File: config.mk
export PLATFORM = asap7
export DESIGN_NAME = ingress_pkt_buffer
export DESIGN_NICKNAME = d
export VERILOG_FILES = /design/src/rtl/ingress_pkt_buffer.sv
export SDC_FILE = /design/constraint.sdc
export NUM_CORES = 1
export LEC_CHECK = 0
export ABC_AREA = 1
export BUFFER_PORTS_ARGS = -buffer_cell BUFx2_ASAP7_75t_R
export CORE_AREA = 1 1 57.8 46.7
export CORNER = TC
export DETAILED_ROUTE_END_ITERATION = 8
export DIE_AREA = 0 0 58.8 47.7
export GPL_ROUTABILITY_DRIVEN = 0
export GPL_TIMING_DRIVEN = 0
export PLACE_DENSITY = 0.5
export REMOVE_ABC_BUFFERS = 1
export SYNTH_ARGS = -nofsm -noshare
export SYNTH_HDL_FRONTEND = slang
export SYNTH_SLANG_ARGS = --single-unit
File: constraint.sdc
# times in ps, capacitances in fF
create_clock -name external_clk -period 430 [get_ports external_clk]
set_input_delay 86 -clock external_clk [delete_from_list [all_inputs] [get_ports external_clk]]
set_output_delay 86 -clock external_clk [all_outputs]
set_load 1 [all_outputs]
File: src/rtl/ingress_pkt_buffer.sv
// ingress_pkt_buffer
//   Store-and-forward packet buffer sitting in front of one switch ingress
//   port. Words from the source are written into a circular RAM. A packet
//   becomes visible to the read side only once its eop has been written.
//   The read side then streams the packet to the switch as one unbroken
//   burst. A burst may start only while alm_ost_full is low.
//   Packets that are abandoned (a new sop arrives before eop) or that overflow
//   the buffer are rewound out of the RAM and counted in drop_cnt.
//
// Ports
//   external_clk, rst          : clock, async active-high reset
//   in_sop/in_eop/in_vld/in_data: source side framing and data
//   in_ready                   : buffer not full (combinational)
//   alm_ost_full               : switch backpressure, sampled between packets
//   wr_sop/wr_eop/wr_vld/wr_data: registered burst towards the switch
//   pkt_cnt                    : complete packets currently stored
//   drop_cnt                   : dropped packets, saturating
module ingress_pkt_buffer #(
  parameter int DATA_WIDTH = 16,
  parameter int DEPTH      = 64,
  parameter int CNT_WIDTH  = 16
) (
  input  logic                       external_clk,
  input  logic                       rst,
  input  logic                       in_sop,
  input  logic                       in_eop,
  input  logic                       in_vld,
  input  logic [DATA_WIDTH-1:0]      in_data,
  output logic                       in_ready,
  input  logic                       alm_ost_full,
  output logic                       wr_sop,
  output logic                       wr_eop,
  output logic                       wr_vld,
  output logic [DATA_WIDTH-1:0]      wr_data,
  output logic [$clog2(DEPTH):0]     pkt_cnt,
  output logic [CNT_WIDTH-1:0]       drop_cnt
);

  localparam int AW = $clog2(DEPTH);
  localparam int PW = AW + 1;

  typedef enum logic {IDLE, SEND} state_t;

  // RAM word = {eop flag, data}
  logic [DATA_WIDTH:0] mem [DEPTH];

  logic [PW-1:0] wptr, rptr, pkt_start;
  logic          wr_busy;
  logic          fifo_full;
  state_t        state;

  // ---------------------------------------------------------------------------
  // Write side
  // ---------------------------------------------------------------------------
  logic          ovf, accept, restart, commit, drop;
  logic [PW-1:0] wr_addr;

  // Occupancy uses the registered rptr, so space freed this cycle is only
  // seen next cycle.
  assign fifo_full = (wptr - rptr) == PW'(DEPTH);
  assign in_ready  = !fifo_full;

  // Overflow takes priority: a full buffer with a packet in progress can
  // never complete that packet, so it is dropped whatever the word is.
  assign ovf     = in_vld && fifo_full && wr_busy;
  assign accept  = in_vld && !fifo_full && (in_sop || wr_busy);
  // A sop during an open packet overwrites it from its own start.
  assign restart = accept && in_sop && wr_busy;
  assign wr_addr = restart ? pkt_start : wptr;
  assign commit  = accept && in_eop;
  assign drop    = ovf || restart;

  always_ff @(posedge external_clk) begin
    if (accept) mem[wr_addr[AW-1:0]] <= {in_eop, in_data};
  end

  always_ff @(posedge external_clk or posedge rst) begin
    if (rst) begin
      wptr      <= '0;
      pkt_start <= '0;
      wr_busy   <= 1'b0;
    end else if (ovf) begin
      wptr    <= pkt_start;
      wr_busy <= 1'b0;
    end else if (accept) begin
      wptr    <= wr_addr + PW'(1);
      if (in_sop) pkt_start <= wr_addr;
      wr_busy <= !in_eop;
    end
  end

  always_ff @(posedge external_clk or posedge rst) begin
    if (rst)                            drop_cnt <= '0;
    else if (drop && (drop_cnt != '1)) drop_cnt <= drop_cnt + CNT_WIDTH'(1);
  end

  // ---------------------------------------------------------------------------
  // Read side
  // ---------------------------------------------------------------------------
  logic [DATA_WIDTH:0] rd_word;
  logic                rd_eop, rd_start, rd_done;

  assign rd_word  = mem[rptr[AW-1:0]];
  assign rd_eop   = rd_word[DATA_WIDTH];
  // !wr_vld forces one empty cycle after every burst before the next sop.
  assign rd_start = (state == IDLE) && (pkt_cnt != '0) && !alm_ost_full && !wr_vld;
  assign rd_done  = rd_eop && (rd_start || (state == SEND));

  always_ff @(posedge external_clk or posedge rst) begin
    if (rst) begin
      state   <= IDLE;
      rptr    <= '0;
      wr_vld  <= 1'b0;
      wr_sop  <= 1'b0;
      wr_eop  <= 1'b0;
      wr_data <= '0;
    end else begin
      case (state)
        IDLE: begin
          if (rd_start) begin
            wr_vld  <= 1'b1;
            wr_sop  <= 1'b1;
            wr_eop  <= rd_eop;
            wr_data <= rd_word[DATA_WIDTH-1:0];
            rptr    <= rptr + PW'(1);
            state   <= rd_eop ? IDLE : SEND;
          end else begin
            wr_vld <= 1'b0;
            wr_sop <= 1'b0;
            wr_eop <= 1'b0;
          end
        end
        SEND: begin
          wr_vld  <= 1'b1;
          wr_sop  <= 1'b0;
          wr_eop  <= rd_eop;
          wr_data <= rd_word[DATA_WIDTH-1:0];
          rptr    <= rptr + PW'(1);
          if (rd_eop) state <= IDLE;
        end
        default: state <= IDLE;
      endcase
    end
  end

  always_ff @(posedge external_clk or posedge rst) begin
    if (rst) pkt_cnt <= '0;
    else begin
      case ({commit, rd_done})
        2'b10:   pkt_cnt <= pkt_cnt + PW'(1);
        2'b01:   pkt_cnt <= pkt_cnt - PW'(1);
        default: pkt_cnt <= pkt_cnt;
      endcase
    end
  end

endmodule

* Word level (Yosys, flattened, before mapping)
Memory sizes are Yosys's and may differ from the RTL's.
Index checks and enable logic that the tools add are counted.
** Storage, ports and cells
- Register bits after elaboration :: 65
- RAM bits :: 1088
- Input bits :: 22
- Output and inout port bits :: 43
- Memories kept :: 1
** Memories
- mem :: words 64, width 17, read ports 1, clocked after Yosys merged registers in 0, write ports 1, line 45 : logic [DATA_WIDTH:0] mem [DEPTH];
** Cells by class
- Add/sub/neg operators :: 6
- Equal/unequal tests :: 5
- Multiplexer cells :: 20
- Bitwise gates (word level) :: 2
- Reductions and logical operators :: 23
** Operators by type and width (number)
- $pmux 16 s2 :: 1
- $mux 7 :: 4
- $pmux 7 s2 :: 2
- $add 7x1->7 const B :: 3
- $add 16x1->16 const B :: 1
- $mux 16 :: 1
- $ne 16x16->1 const B :: 1
- $logic_and 1x1->1 :: 12
- $mux 1 :: 8
- $pmux 1 s2 :: 4
- $eq 7x7->1 const B :: 1
- $reduce_bool 7->1 :: 1
- $sub 7x1->7 const B :: 1
- $sub 7x7->7 :: 1
- $logic_not 1->1 :: 4
- $reduce_bool 2->1 :: 2
- $logic_or 1x1->1 :: 3
- $reduce_and 3->1 :: 1
- $eq 2x1->1 const B :: 1
- $eq 2x2->1 const B :: 1
- $ne 2x2->1 const B :: 1
- $not 1->1 :: 2

* Depth between registers and ports, before layout
Gate-level depths: netlist of run 1.
- Depth in word-level cells :: 11
- Depth in mapped cells :: 18
- Mapped depth without buffers :: 16

* Least setup slack after synthesis of run 1
OpenSTA, ideal clock, no wires.
- Kind :: flip-flop to flip-flop
- From :: reg rptr[3]
- To :: mem mem[48][10] (netlist name)
- Library setup time :: 21.2 ps
- Data arrival time :: 465.2 ps
- Required time :: 408.8 ps
- Setup slack :: -56.4 ps
- Cell stages (with the launch flop) :: 17
- Clock period less this slack :: 486.4 ps
- Cells stage by stage :: DFFASRHQNx1 > BUFx6f > XOR2x1 > OR3x1 > OR4x2 > AND2x4 > NAND2x2 > BUFx6f > OAI21x1 > INVx2 > AND3x1 > BUFx6f > AND3x1 > BUFx3 > BUFx3 > NAND2x1 > OAI21x1
** Between the ends
- Cells in the longest elaborated chain, start to end :: 8
** RTL lines
- start: declaration :: line 47 : logic [PW-1:0] wptr, rptr, pkt_start;
- start signal: assignment :: line 125 : rptr <= rptr + PW'(1);
- start signal: assignment :: line 138 : rptr <= rptr + PW'(1);
- $sub 7x7->7 * :: line 60 : assign fifo_full = (wptr - rptr) == PW'(DEPTH);
- $eq 7x7->1 * :: line 60
- $logic_not 1->1 *
- named net in_ready :: line 29 : output logic in_ready,
- $logic_and 1x1->1 * (2 in a row) :: line 66 : assign accept = in_vld && !fifo_full && (in_sop || wr_busy);
- $logic_and 1x1->1 (2 in a row) :: line 68 : assign restart = accept && in_sop && wr_busy;
- $mux 7 :: line 69 : assign wr_addr = restart ? pkt_start : wptr;
- end: declaration :: line 45
Mark *: on every way through the listed nets, which the timed path passes. The rest lies on a longest branch.

* Worst setup path in the final report of run 1
- From :: reg rptr[0]
- To :: mem mem[4][16] (netlist name)
** Between the ends
- Cells in the longest elaborated chain, start to end :: 8
** RTL lines (line)
- $sub 7x7->7 * :: 60
- $eq 7x7->1 * :: 60
- $logic_not 1->1 * :: 66
- $logic_and 1x1->1 * (2 in a row) :: 66
- $logic_and 1x1->1 (2 in a row) :: 68
- $mux 7 :: 69
Every way passes the cells marked *; elsewhere a longest branch is shown, timed or not.

==> summary.md, run 1 <==
| Metric | Value |
|---|---|
| Run status | finished, violations left |
| DRT antenna net count | 0 |
| Cells after synthesis | 6395 |
| M4 routed WL | between 3 and 4 mm |
| Clk buf depth | 3 |
| CP Capture Type | flip-flop |
| #FFs+latches synth | 1153 |
| Endpoints failing setup | 1152 |
| Buffers & Inverters on Critical Path | 20 |
| Max incr delay on CP | ~69 ps |
| Design Area, Final | 958 um2 |
| RSZ-0062 raised after global routing | true |
| Synth top area share | 38.6% |
| Yosys top cell by area | DFFHQNx1 |
| Cells after DPL | about 6700 |
| Clock Pin Slew Worst Setup and Hold Paths | between 20 and 30 ps |
| VDD IR max | 7700 uV |
| DRC errors left | 0 |
| Sequential cell area fraction in the yosys report | a little over two fifths |
| CP most frequent cell | BUFx12f |
| Latest clock arrival within the worst-skew pair | about 110 ps |
| Final Hold Fails | 0 |
| Dpl hpwl | 15.6 mm |
| Crit path from | rptr[0]$_DFFE_PP0P_ |
| Pwr Density | ~20000 nW/um2 |
| Cell Area, Synth | approximately 820 um2 |
| CTS tree | done |
| Netlist cell types | 45 |
| Max Fanout on Critical Path | 7 |
| IO Count | 65 |
| Routed vias | around 64000 |
| Average size of a mapped cell | 0.128 um2 |
| Fillers | approximately 12000 |
| DRT iter0 DRCs | 1373 |
| Hold crit path type | in -> async |
| Slowest-stage cell, CP | DFFASRHQNx1 |
| Wirelength, routed | a little under 30 mm |
| Critical path depth in cells | 30 |
| CTS root buffer | BUFx16f |
| Fin util | 37.2% |
| Final worst setup slack | -321 ps |
| Die area | approximately 2800 um2 |
| Die X | around 60 um |
| LEAKAGE | a little over 900 nW |
| Final min period | 751 ps |
| Nets@finish | slightly below 7000 |
| Clk_skew | between 15 and 20 ps |
| Core area | roughly 2600 um2 |
| Area added between synthesis and finish | 16.6% |
| Vias in the first global route | 50700 |
| Period Utilization, post-route | 175% |
| Synth warnings | 1 |
| Req. time, crit path | roughly 500 ps |
| Reg2Reg Depth | 30 |
| Main synth FF type | DFFHQNx1 |
| Number of diodes | 0 |
| Compound-Gate Fraction of Synth Area | between 30% and 40% |
| Slew headroom | roughly 7.6% |
| Post-synthesis adder-cell area fraction | less than 1% |
| Placed Area | 846 um2 |
| Crit path launch type | flip-flop |
| Crit Path Category | reg -> reg |
| Total iterations of the first detailed-routing run | 4 |
| Simple-Gate Fraction of Synth Area | between 10% and 20% |
| Largest net degree at the start of global routing | between 80 and 90 |
| Combinational family with the most area after synthesis | compound AO/OA/AOI/OAI gates |
| Wire per inst | about 4.0 um |
| Cell family with most CP delay | buffers and inverters |
| Max Cap Viol | 0 |
| Top cells by area, synth | DFFHQNx1 (39%), AO21x1 (14%), OAI21x1 (6.1%) |
| Failing checks | setup timing |
| Final Slew Violations | 0 |
| Port bufs | 64 |
| Global-route wire length before repair | around 37 mm |
| Least-Margin Pin Slew | approximately 300 ps |
| Ys async rst share | under 10% |
| M3 WL post-DR | 12.9 mm |
| Placement Setup Slack | -774 ps |
| Fmax | ~1300 MHz |
| FP Rows | ~170 |
| M2 WL | ~12 mm |
| Die Span Y | ~48 um |
| Gr usage total | between 10 and 15% |
| Overflow after GRT | 0 |
| Final cell count without fillers | just over 7000 |
| Starting Density | 31.9% |
| Xor and xnor area share after synthesis | 0.705% |
| Share of cells above drive strength 1 | between 20% and 30% |
| H-tree depth | 2 |
| Vias per cell | just under 9 |
| TritonCTS Buffers | 59 |
| Clock Sinks | roughly 1200 |
| Reg-to-reg startpoint | rptr[0]$_DFFE_PP0P_ |
| Critical Path AT | slightly above 800 ps |
cell usage after synthesis, drive strengths merged, types with 33 or more instances:
cell type / n
OA21: 326
DFFHQN: 1088
OAI21: 429
NOR2: 522
OR3: 342
INV: 568
BUF: 612
OA211: 48
AND2: 36
NAND2: 601
AO21: 1296
AOI221: 50
AND3: 34
AO221: 160
AOI21: 109
XOR2: 33
DFFASRHQN: 65
sequential cells by signal, indices dropped and copies added (netlist names):
register and cells:
mem 1088, drop_cnt 16, wr_data 16, pkt_cnt 7, pkt_start 7, rptr 7
wptr 7, state 1, wr_busy 1, wr_eop 1, wr_sop 1, wr_vld 1
worst register-to-register path: cells and delay by family, from the launching register on:
| family | cells | stage delay [ps] |
|---|---|---|
| simple gates | 8 | 211 |
| compound gates | 2 | 39 |
| flops | 1 | 69 |
| buf+inv | 20 | 414 |
final timing paths:
| kind | endpoint | slack [ps] |
|---|---|---|
| setup reg to reg | mem[4][16]$_DFFE_PP_ | -321 |
| hold / removal | drop_cnt[2]$_DFFE_PP0P_ | 17 |
| hold reg to reg | mem[56][8]$_DFFE_PP_ | 51 |
| max in group asynchronous | wr_data[4]$_DFFE_PP0P_ | 276 |
| setup / recovery | mem[4][16]$_DFFE_PP_ | -321 |
| min in group external_clk | wr_sop$_DFF_PP0_ | 20 |
layer usage:
metal / up-vias / global-route usage, % / part of all wire (%)
M7: - / 0 / 0
M2: 37200 / 28.6 / 41
M1: 22000 / - / -
M3: 4835 / 21.5 / 45
M6: 0 / 0 / 0
M4: 301 / 3.75 / 13
M5: 0 / 0.952 / 1.2
logic make-up (layout without fill, tap and decap cells):
group | Yosys count | after routing
adder cells (fa/ha/maj) | 1 | 1
AO/OA/AOI/OAI | 2474 | 2474
other | 1 | 65
XOR/XNOR | 36 | 36
flip-flops | 1153 | 1153
buffers and inverters | 1180 | 1436
AND/OR/NAND/NOR | 1550 | 1585
where the power goes:
part / total, mW / internal, mW / switching [mW]
registers: 6.46 / 5.72 / 0.738
clock network: 2.86 / 1.65 / 1.21
logic: 9.88 / 4.84 / 5.04
total: 19.2 / 12.2 / 6.98
per-stage QoR:
stage	hold slack (ps)	TNS [ps]	power, mW
after floorplan	49.4	-2223430	12.1
after global placement	50.9	-4076110	12.6
after detailed placement	51.0	-667155	15.0
after CTS	5.82	-302411	18.5
after global routing	15.6	-335190	19.6
final	16.6	-319674	19.2
area by class of cell:
class,count,area (um2),area share [%]
Clock buffer,94,31.7,3.31
Sequential cell,1153,342,35.7
Multi-Input combinational cell,4096,412,43.0
Tie cell,65,2.84,0.297
Timing Repair inverter,16,2.23,0.233
Timing Repair Buffer,740,123,12.8
Clock inverter,18,1.81,0.189
Tap cell,506,14.8,1.54
Inverter,568,28.3,2.96
repair_timing:
action	CTS	global route
setup buffers	185	194
resized for setup	272	218
setup endpoints to repair	1152	1152
pin swaps	123	182
endpoints found under the hold margin	21	0
hold buffers	1	0
cloned	69	49
layout by cell type (no fill, tap or decap), drive strengths merged, types with 10 or more instances in the layout:
cell / Yosys / final
AND2: 36 / 47
AND3: 34 / 34
AO21: 1296 / 1296
AO22: 29 / 29
AO221: 160 / 160
AOI21: 109 / 109
AOI22: 10 / 10
AOI221: 50 / 50
BUF: 612 / 834
DFFASRHQN: 65 / 65
DFFHQN: 1088 / 1088
INV: 568 / 595
NAND2: 601 / 624
NOR2: 522 / 523
OA21: 326 / 326
OA211: 48 / 48
OAI21: 429 / 429
OR3: 342 / 342
TIEHI: 1 / 65
XOR2: 33 / 33
Power figures use the tool's default switching activity.
==> inputs of run 2 (changes only) <==
--- a/config.mk
+++ b/config.mk
@@ -7,10 +7,11 @@
 export LEC_CHECK = 0
 export ABC_AREA = 1
 export BUFFER_PORTS_ARGS = -buffer_cell BUFx2_ASAP7_75t_R
-export CORE_AREA = 1 1 57.8 46.7
+export CAP_MARGIN = 25
+export CORE_AREA = 1 1 51.8 52
 export CORNER = TC
 export DETAILED_ROUTE_END_ITERATION = 8
-export DIE_AREA = 0 0 58.8 47.7
+export DIE_AREA = 0 0 52.8 53
 export GPL_ROUTABILITY_DRIVEN = 0
 export GPL_TIMING_DRIVEN = 0
 export PLACE_DENSITY = 0.5
==> summary.md, run 2 (synthesis gave the netlist of run 1 again) <==
| Metric | Value |
|---|---|
| IO Count | 65 (unchanged) |
| Multi-input logic area | 415 um2 (was 412 um2) |
| Crit path launch type | flip-flop (unchanged) |
| Commonest non-fill, non-tap cell in the layout | AO21x1 (unchanged) |
| Crit path cell chain | BUFx3 -> BUFx12f -> CKINVDCx16 -> NAND2x2 -> AO21x1 -> OR4x2 -> AND2x6 -> NAND2x2 -> BUFx6f -> NAND2x2 -> OAI21x1 -> BUFx3 -> INVx4 -> BUFx3 -> AND3x4 -> AND2x6 -> BUFx6f -> NAND2x2 -> BUFx10 -> NAND2x1 -> OAI21x1 |
| Pwr Density | 20100 nW/um2 (was 20000 nW/um2) |
| Final worst setup slack | -175 ps (was -321 ps) |
| Area added between synthesis and finish | 18.8% (was 16.6%) |
| Vias per cell | 8.85 (was 8.87) |
| H-tree depth | 3 (was 2) |
| DRC errors left | 0 (unchanged) |
| Clock Pin Slew Worst Setup and Hold Paths | 15 ps (was 26 ps) |
| VDD IR max | 5950 uV (was 7700 uV) |
| Critical Path AT | 680 ps (was 832 ps) |
| Slowest-stage cell, CP | DFFASRHQNx1 (unchanged) |
| Share of cells above drive strength 1 | 23.6% (was 22.3%) |
| Die area | 2800 um2 (about the same) |
| CP most frequent cell | NAND2x2 (was BUFx12f) |
| DRT antenna net count | 0 (unchanged) |
| Dpl hpwl | 16.2 mm (was 15.6 mm) |
| Design Area, Final | 976 um2 (was 958 um2) |
| RSZ-0062 raised after global routing | true (unchanged) |
| CP Capture Type | flip-flop (unchanged) |
| Req. time, crit path | 505 ps (was 511 ps) |
| Latest clock arrival within the worst-skew pair | 100 ps (was 106 ps) |
| Crit Path Category | reg -> reg (unchanged) |
| LEAKAGE | 972 nW (was 935 nW) |
| Final Slew Violations | 13 (was 0) |
| Crit path from | rptr[0]$_DFFE_PP0P_ (unchanged) |
| Least-Margin Pin Slew | 330 ps (was 296 ps) |
| CTS tree | done (unchanged) |
| Largest net degree at the start of global routing | 83 (unchanged) |
| Max Fanout on Critical Path | 11 (was 7) |
| Fin util | 37.9% (was 37.2%) |
| Placed Area | 849 um2 (was 846 um2) |
| Total iterations of the first detailed-routing run | 5 (was 4) |
| Port bufs | 64 (unchanged) |
| Clock Sinks | 1153 (unchanged) |
| Overflow after GRT | 0 (unchanged) |
| Wire per inst | 4.08 um (was 3.97 um) |
| Clk buf depth | 3 (unchanged) |
| CTS root buffer | BUFx16f (unchanged) |
| Failing checks | slew limit, setup timing (was setup timing) |
| Die Span Y | 53 um (was 47.7 um) |
| Run status | finished, violations left (unchanged) |
| Global-route wire length before repair | 38.9 mm (was 37.1 mm) |
| Fillers | 11700 (was 11600) |
| Vias in the first global route | 51700 (was 50700) |
| DRT iter0 DRCs | 1317 (was 1373) |
| Gr usage total | 12.0% (was 11.2%) |
| Final min period | 605 ps (was 751 ps) |
| Wirelength, routed | 30.1 mm (was 28.8 mm) |
| Routed vias | 65100 (was 64400) |
| Die X | 52.8 um (was 58.8 um) |
| Most frequent cells in the layout | AO21x1 (1296), DFFHQNx1 (1088), INVx1 (523) (was AO21x1 (1296), DFFHQNx1 (1088), NAND2x1 (526)) |
| Number of diodes | 0 (unchanged) |
| TritonCTS Buffers | 68 (was 59) |
| Clk_skew | 11.6 ps (was 16.1 ps) |
| Starting Density | 31.9% (about the same) |
| Final Power | 19.6 mW (was 19.2 mW) |
| Reg-to-reg startpoint | rptr[0]$_DFFE_PP0P_ (unchanged) |
| Final Hold Fails | 0 (unchanged) |
| Endpoints failing setup | 1137 (was 1152) |
| Buffers & Inverters on Critical Path | 9 (was 20) |
| Max Cap Viol | 0 (unchanged) |
| Core area | 2580 um2 (was 2570 um2) |
| Period Utilization, post-route | 141% (was 175%) |
| FP Rows | 188 (was 168) |
| Hold crit path type | in -> async (unchanged) |
| Fmax | 1650 MHz (was 1330 MHz) |
| Max incr delay on CP | 63 ps (was 69 ps) |
| Max reg flops | 1088 (unchanged) |
| Cell family with most CP delay | simple AND/OR/NAND/NOR gates (was buffers and inverters) |
| Nets@finish | 6771 (was 6722) |
| Register Area | 342 um2 (unchanged) |
| Slew headroom | -3.09% (was 7.64%) |
## run 2: through the flow
| step | instances | worst slack [ps] | hold slack, ps | setup TNS, ps |
|---|---|---|---|---|
| after CTS | 7193 | -159 | 8.27 | -144927 |
| final | 7362 | -175 | 25.3 | -164653 |
| after detailed placement | 6714 | -479 | 51.0 | -352038 |
| after global routing | 7362 | -183 | 16.2 | -174447 |
| after global placement | 6477 | -4957 | 51.0 | -3858040 |
| after floorplan | 5847 | -2326 | 49.4 | -2223430 |
## run 2: timing repair
action,4_1_cts,5_1_grt
endpoints found under the setup margin,1148,1137
hold buffers,1,0
gates cloned,91,48
hold endpoints to repair,15,0
setup buffers,271,127
gates resized for setup,415,218
pin swaps,181,169
## run 2: power by group
group          switching [mW]  internal [mW]
logic                    5.20           4.89
registers               0.738           5.73
clock network            1.22           1.86
## run 2: worst paths after layout
path                                             to  slack [ps]  cells after the start
min                         drop_cnt[2]$_DFFE_PP0P_          25                      3
max                             mem[6][9]$_DFFE_PP_        -175                     21
max reg2reg                     mem[6][9]$_DFFE_PP_        -175                     21
max in group asynchronous  pkt_start[4]$_DFFE_PP0P_         314                      4
min reg2reg                    mem[48][4]$_DFFE_PP_          51                      1
min in group external_clk          wr_sop$_DFF_PP0_          28                      4
## run 2: cell type report
class,count,area share (%)
repair buffers,770,13.3
clock inverters,9,0.0882
inverters,568,2.97
repair inverters,28,0.384
tie cells,65,0.291
multi-input cells,4094,42.5
clock buffers,109,3.69
flip-flops and latches,1153,35.0
well taps,566,1.69
## run 2: tightest hold or removal path, stage by stage
cell,delay (ps)
BUFx2,15
BUFx2,18
INVx2,36
## run 2: metal layers
| layer | wire, um | global-route usage, % |
|---|---|---|
| M6 | 0 | 0 |
| M3 | 14300 | 23.9 |
| M2 | 11300 | 29.0 |
| M7 | 0 | 0 |
| M4 | 3830 | 3.64 |
| M5 | 648 | 1.81 |
==> inputs of run 3 (changes only) <==
--- a/config.mk
+++ b/config.mk
@@ -14,8 +14,9 @@
 export DIE_AREA = 0 0 52.8 53
 export GPL_ROUTABILITY_DRIVEN = 0
 export GPL_TIMING_DRIVEN = 0
-export PLACE_DENSITY = 0.5
+export PLACE_DENSITY = 0.48
 export REMOVE_ABC_BUFFERS = 1
 export SYNTH_ARGS = -nofsm -noshare
 export SYNTH_HDL_FRONTEND = slang
 export SYNTH_SLANG_ARGS = --single-unit
+export TNS_END_PERCENT = 1
==> constraint.sdc (replaced) <==
# times in ps, capacitances in fF
create_clock -name external_clk -period 725 [get_ports external_clk]
set_input_delay 145 -clock external_clk [delete_from_list [all_inputs] [get_ports external_clk]]
set_output_delay 145 -clock external_clk [all_outputs]
set_load 1 [all_outputs]
==> summary.md, run 3 (synthesis gave the netlist of run 1 again) <==
| Metric | Value |
|---|---|
| TritonCTS Buffers | 69 (was 68) |
| Wire per inst | 3.84 um (was 4.08 um) |
| Least-Margin Pin Slew | 275 ps (was 330 ps) |
| Max Cap Viol | 0 (unchanged) |
| Die area | 2800 um2 (unchanged) |
| Max incr delay on CP | 67 ps (was 63 ps) |
| Worst Hold Path Cells | 1 |
| Reg-to-reg startpoint | rptr[0]$_DFFE_PP0P_ (unchanged) |
| Crit path cell chain | BUFx6f -> BUFx16f -> INVx13 -> BUFx24 -> NAND2x1 -> AO21x1 -> OR4x2 -> AND2x6 -> NAND2x2 -> NAND2x1 -> OAI21x1 -> BUFx6f -> NAND2x2 -> NOR2x2 -> AND2x6 -> BUFx24 -> CKINVDCx16 -> BUFx24 -> OR3x1 -> NAND2x1 (was BUFx3 -> BUFx12f -> CKINVDCx16 -> NAND2x2 -> AO21x1 -> OR4x2 -> AND2x6 -> NAND2x2 -> BUFx6f -> NAND2x2 -> OAI21x1 -> BUFx3 -> INVx4 -> BUFx3 -> AND3x4 -> AND2x6 -> BUFx6f -> NAND2x2 -> BUFx10 -> NAND2x1 -> OAI21x1) |
| Nets@finish | 6355 (was 6771) |
| IO Count | 65 (unchanged) |
| Core area | 2580 um2 (unchanged) |
| R2R Path End | mem[12][15]$_DFFE_PP_ (was mem[6][9]$_DFFE_PP_) |
| Max Fanout on Critical Path | 73 (was 11) |
| Final Slew Violations | 0 (was 13) |
| Routed vias | 60300 (was 65100) |
| DRT iter0 DRCs | 1402 (was 1317) |
| Wirelength, routed | 26.7 mm (was 30.1 mm) |
| Failing checks | setup timing (was slew limit, setup timing) |
| Final Hold Fails | 0 (unchanged) |
| Overflow after GRT | 0 (unchanged) |
| Cts-stage hold buffer count | 0 (was 1) |
| Flop-to-flop setup slack | -12 ps (was -175 ps) |
| Pwr Density | 12200 nW/um2 (was 20100 nW/um2) |
| M4 routed WL | 2.51 mm (was 3.83 mm) |
| VDD IR max | 4060 uV (was 5950 uV) |
| Final cell count without fillers | 6951 (was 7362) |
| Vias in the first global route | 49900 (was 51700) |
| Slowest-stage cell, CP | DFFASRHQNx1 (unchanged) |
| LEAKAGE | 820 nW (was 972 nW) |
| Clk buf depth | 3 (unchanged) |
| Run status | finished, violations left (unchanged) |
| Vias per cell | 8.68 (was 8.85) |
| Crit path launch type | flip-flop (unchanged) |
| Max reg flops | 1088 (unchanged) |
| Latest clock arrival within the worst-skew pair | 103 ps (was 100 ps) |
| Share of cells above drive strength 1 | 17.1% (was 23.6%) |
| Clk_skew | 13.6 ps (was 11.6 ps) |
| Reg2Reg Depth | 20 (was 21) |
| CTS tree | done (unchanged) |
| Cell family with most CP delay | simple AND/OR/NAND/NOR gates (unchanged) |
| Fmax | 1360 MHz (was 1650 MHz) |
| Design Area, Final | 908 um2 (was 976 um2) |
| Period Utilization, post-route | 102% (was 141%) |
| Crit Path Category | reg -> reg (unchanged) |
| Clock Sinks | 1153 (unchanged) |
| Dpl hpwl | 16.2 mm (about the same) |
| Largest net degree at the start of global routing | 90 (was 83) |
| FP Rows | 188 (unchanged) |
| Endpoints failing setup | 103 (was 1137) |
| Hold crit path type | reg -> reg (was in -> async) |
| Total iterations of the first detailed-routing run | 7 (was 5) |
| Final min period | 737 ps (was 605 ps) |
| M2 WL | 11.1 mm (was 11.3 mm) |
| Fillers | 11700 (about the same) |
| Req. time, crit path | 806 ps (was 505 ps) |
| Most frequent cells in the layout | AO21x1 (1296), DFFHQNx1 (1088), NAND2x1 (562) (was AO21x1 (1296), DFFHQNx1 (1088), INVx1 (523)) |
| M3 WL post-DR | 12.7 mm (was 14.3 mm) |
| Area added between synthesis and finish | 10.5% (was 18.8%) |
| Die Span Y | 53 um (unchanged) |
| Critical Path AT | 818 ps (was 680 ps) |
| Clock Pin Slew Worst Setup and Hold Paths | 16 ps (was 15 ps) |
| Die X | 52.8 um (unchanged) |
| Final worst setup slack | -11.8 ps (was -175 ps) |
| Placed Area | 850 um2 (was 849 um2) |
| H-tree depth | 3 (unchanged) |
| Slew headroom | 14.0% (was -3.09%) |
| CP Capture Type | flip-flop (unchanged) |
| CTS root buffer | BUFx16f (unchanged) |
| Global-route wire length before repair | 36.1 mm (was 38.9 mm) |
| Hold Path End | mem[48][8]$_DFFE_PP_ |
| Multi-input logic area | 405 um2 (was 415 um2) |
| Number of diodes | 0 (unchanged) |
| Gr usage total | 11.0% (was 12.0%) |
| Register Area | 342 um2 (unchanged) |
| Port bufs | 64 (unchanged) |
| Starting Density | 31.9% (unchanged) |
| DRC errors left | 0 (unchanged) |
| Cells after DPL | 6717 (was 6714) |
| Commonest non-fill, non-tap cell in the layout | AO21x1 (unchanged) |
| Min-delay src | mem[48][8]$_DFFE_PP_ |
| RSZ-0062 raised after global routing | true (unchanged) |
| DRT antenna net count | 0 (unchanged) |
| Buffers & Inverters on Critical Path | 8 (was 9) |
-- run 3: cell types whose count changed in the layout (fill, tap and decap cells not counted), sizes merged --
cell	before	now
NAND2	622	617
NOR2	523	522
INV	599	575
AND2	47	37
BUF	879	510
CKINVDC	6	4
-- run 3: area by class of cell --
| type | count | area share [%] |
|---|---|---|
| multi-input combinational | 4078 | 44.7 |
| clock inverter | 9 | 0.133 |
| timing repair inverter | 2 | 0.0257 |
| tie | 65 | 0.313 |
| timing repair buffer | 395 | 8.16 |
| clock buffer | 115 | 4.18 |
| tap | 566 | 1.82 |
| inverter | 568 | 3.01 |
| sequential | 1153 | 37.7 |
-- run 3: repair_timing --
item	4_1_cts	5_1_grt
pin swaps	42	38
gates resized for setup	92	32
cloned	33	7
setup endpoints to repair	1132	529
setup buffers	47	30
-- run 3: stage by stage --
stage / setup WS [ps] / TNS [ps] / utilization, % / power, mW / hold slack [ps]
2_1_floorplan: -2031 / -1883640 / - / 7.60 / 49.4
3_3_place_gp: -4688 / -3703130 / 30.8 / 7.96 / 50.9
3_5_place_dp: -386 / -243824 / 33.0 / 8.95 / 50.9
4_1_cts: -12.7 / -37.1 / 35.0 / 11.0 / 48.8
5_1_grt: -23.4 / -1957 / 35.2 / 11.4 / 51.6
6_report: -11.8 / -510 / 35.2 / 11.1 / 51.0
-- run 3: worst max path at each step --
stage	from	endpoint	slack [ps]	cells after the start
5_1_grt	rptr[0]$_DFFE_PP0P_	mem[34][9]$_DFFE_PP_	-23	21
2_1_floorplan	rptr[0]$_DFFE_PP0P_	pkt_cnt[6]$_DFFE_PP0P_	-2031	15
6_report	rptr[0]$_DFFE_PP0P_	mem[12][15]$_DFFE_PP_	-12	20
4_1_cts	rptr[1]$_DFFE_PP0P_	pkt_cnt[5]$_DFFE_PP0P_	-13	24
3_3_place_gp	rptr[0]$_DFFE_PP0P_	pkt_cnt[6]$_DFFE_PP0P_	-4688	15
3_5_place_dp	rptr[0]$_DFFE_PP0P_	mem[9][6]$_DFFE_PP_	-386	27
-- run 3: worst register-to-register path: stages (launching register included) --
cell and delay, ps:
DFFASRHQNx1 67, BUFx6f 29, BUFx16f 25, INVx13 41
BUFx24 28, NAND2x1 11, AO21x1 25, OR4x2 49
AND2x6 27, NAND2x2 24, NAND2x1 17, OAI21x1 17
BUFx6f 25, NAND2x2 15, NOR2x2 17, AND2x6 34
BUFx24 43, CKINVDCx16 99, BUFx24 39, OR3x1 77
NAND2x1 12
-- run 3: routing by layer --
layer  vias up  GRT usage (%)  share of wire [%]
M1       21300              -                  -
M2       35100           27.5                 42
M3        3699           22.0                 48
M4         225           2.60                9.4
M5           5           1.24                1.5
M6           2              0             0.0075
M7           -              0                  0
-- run 3: where the power goes --
| part | leakage (nW) | total, mW | internal [mW] | switching (mW) |
|---|---|---|---|---|
| combinational | 503 | 5.32 | 2.52 | 2.80 |
| clock | 61.7 | 1.89 | 1.16 | 0.728 |
| sequential | 255 | 3.84 | 3.40 | 0.441 |
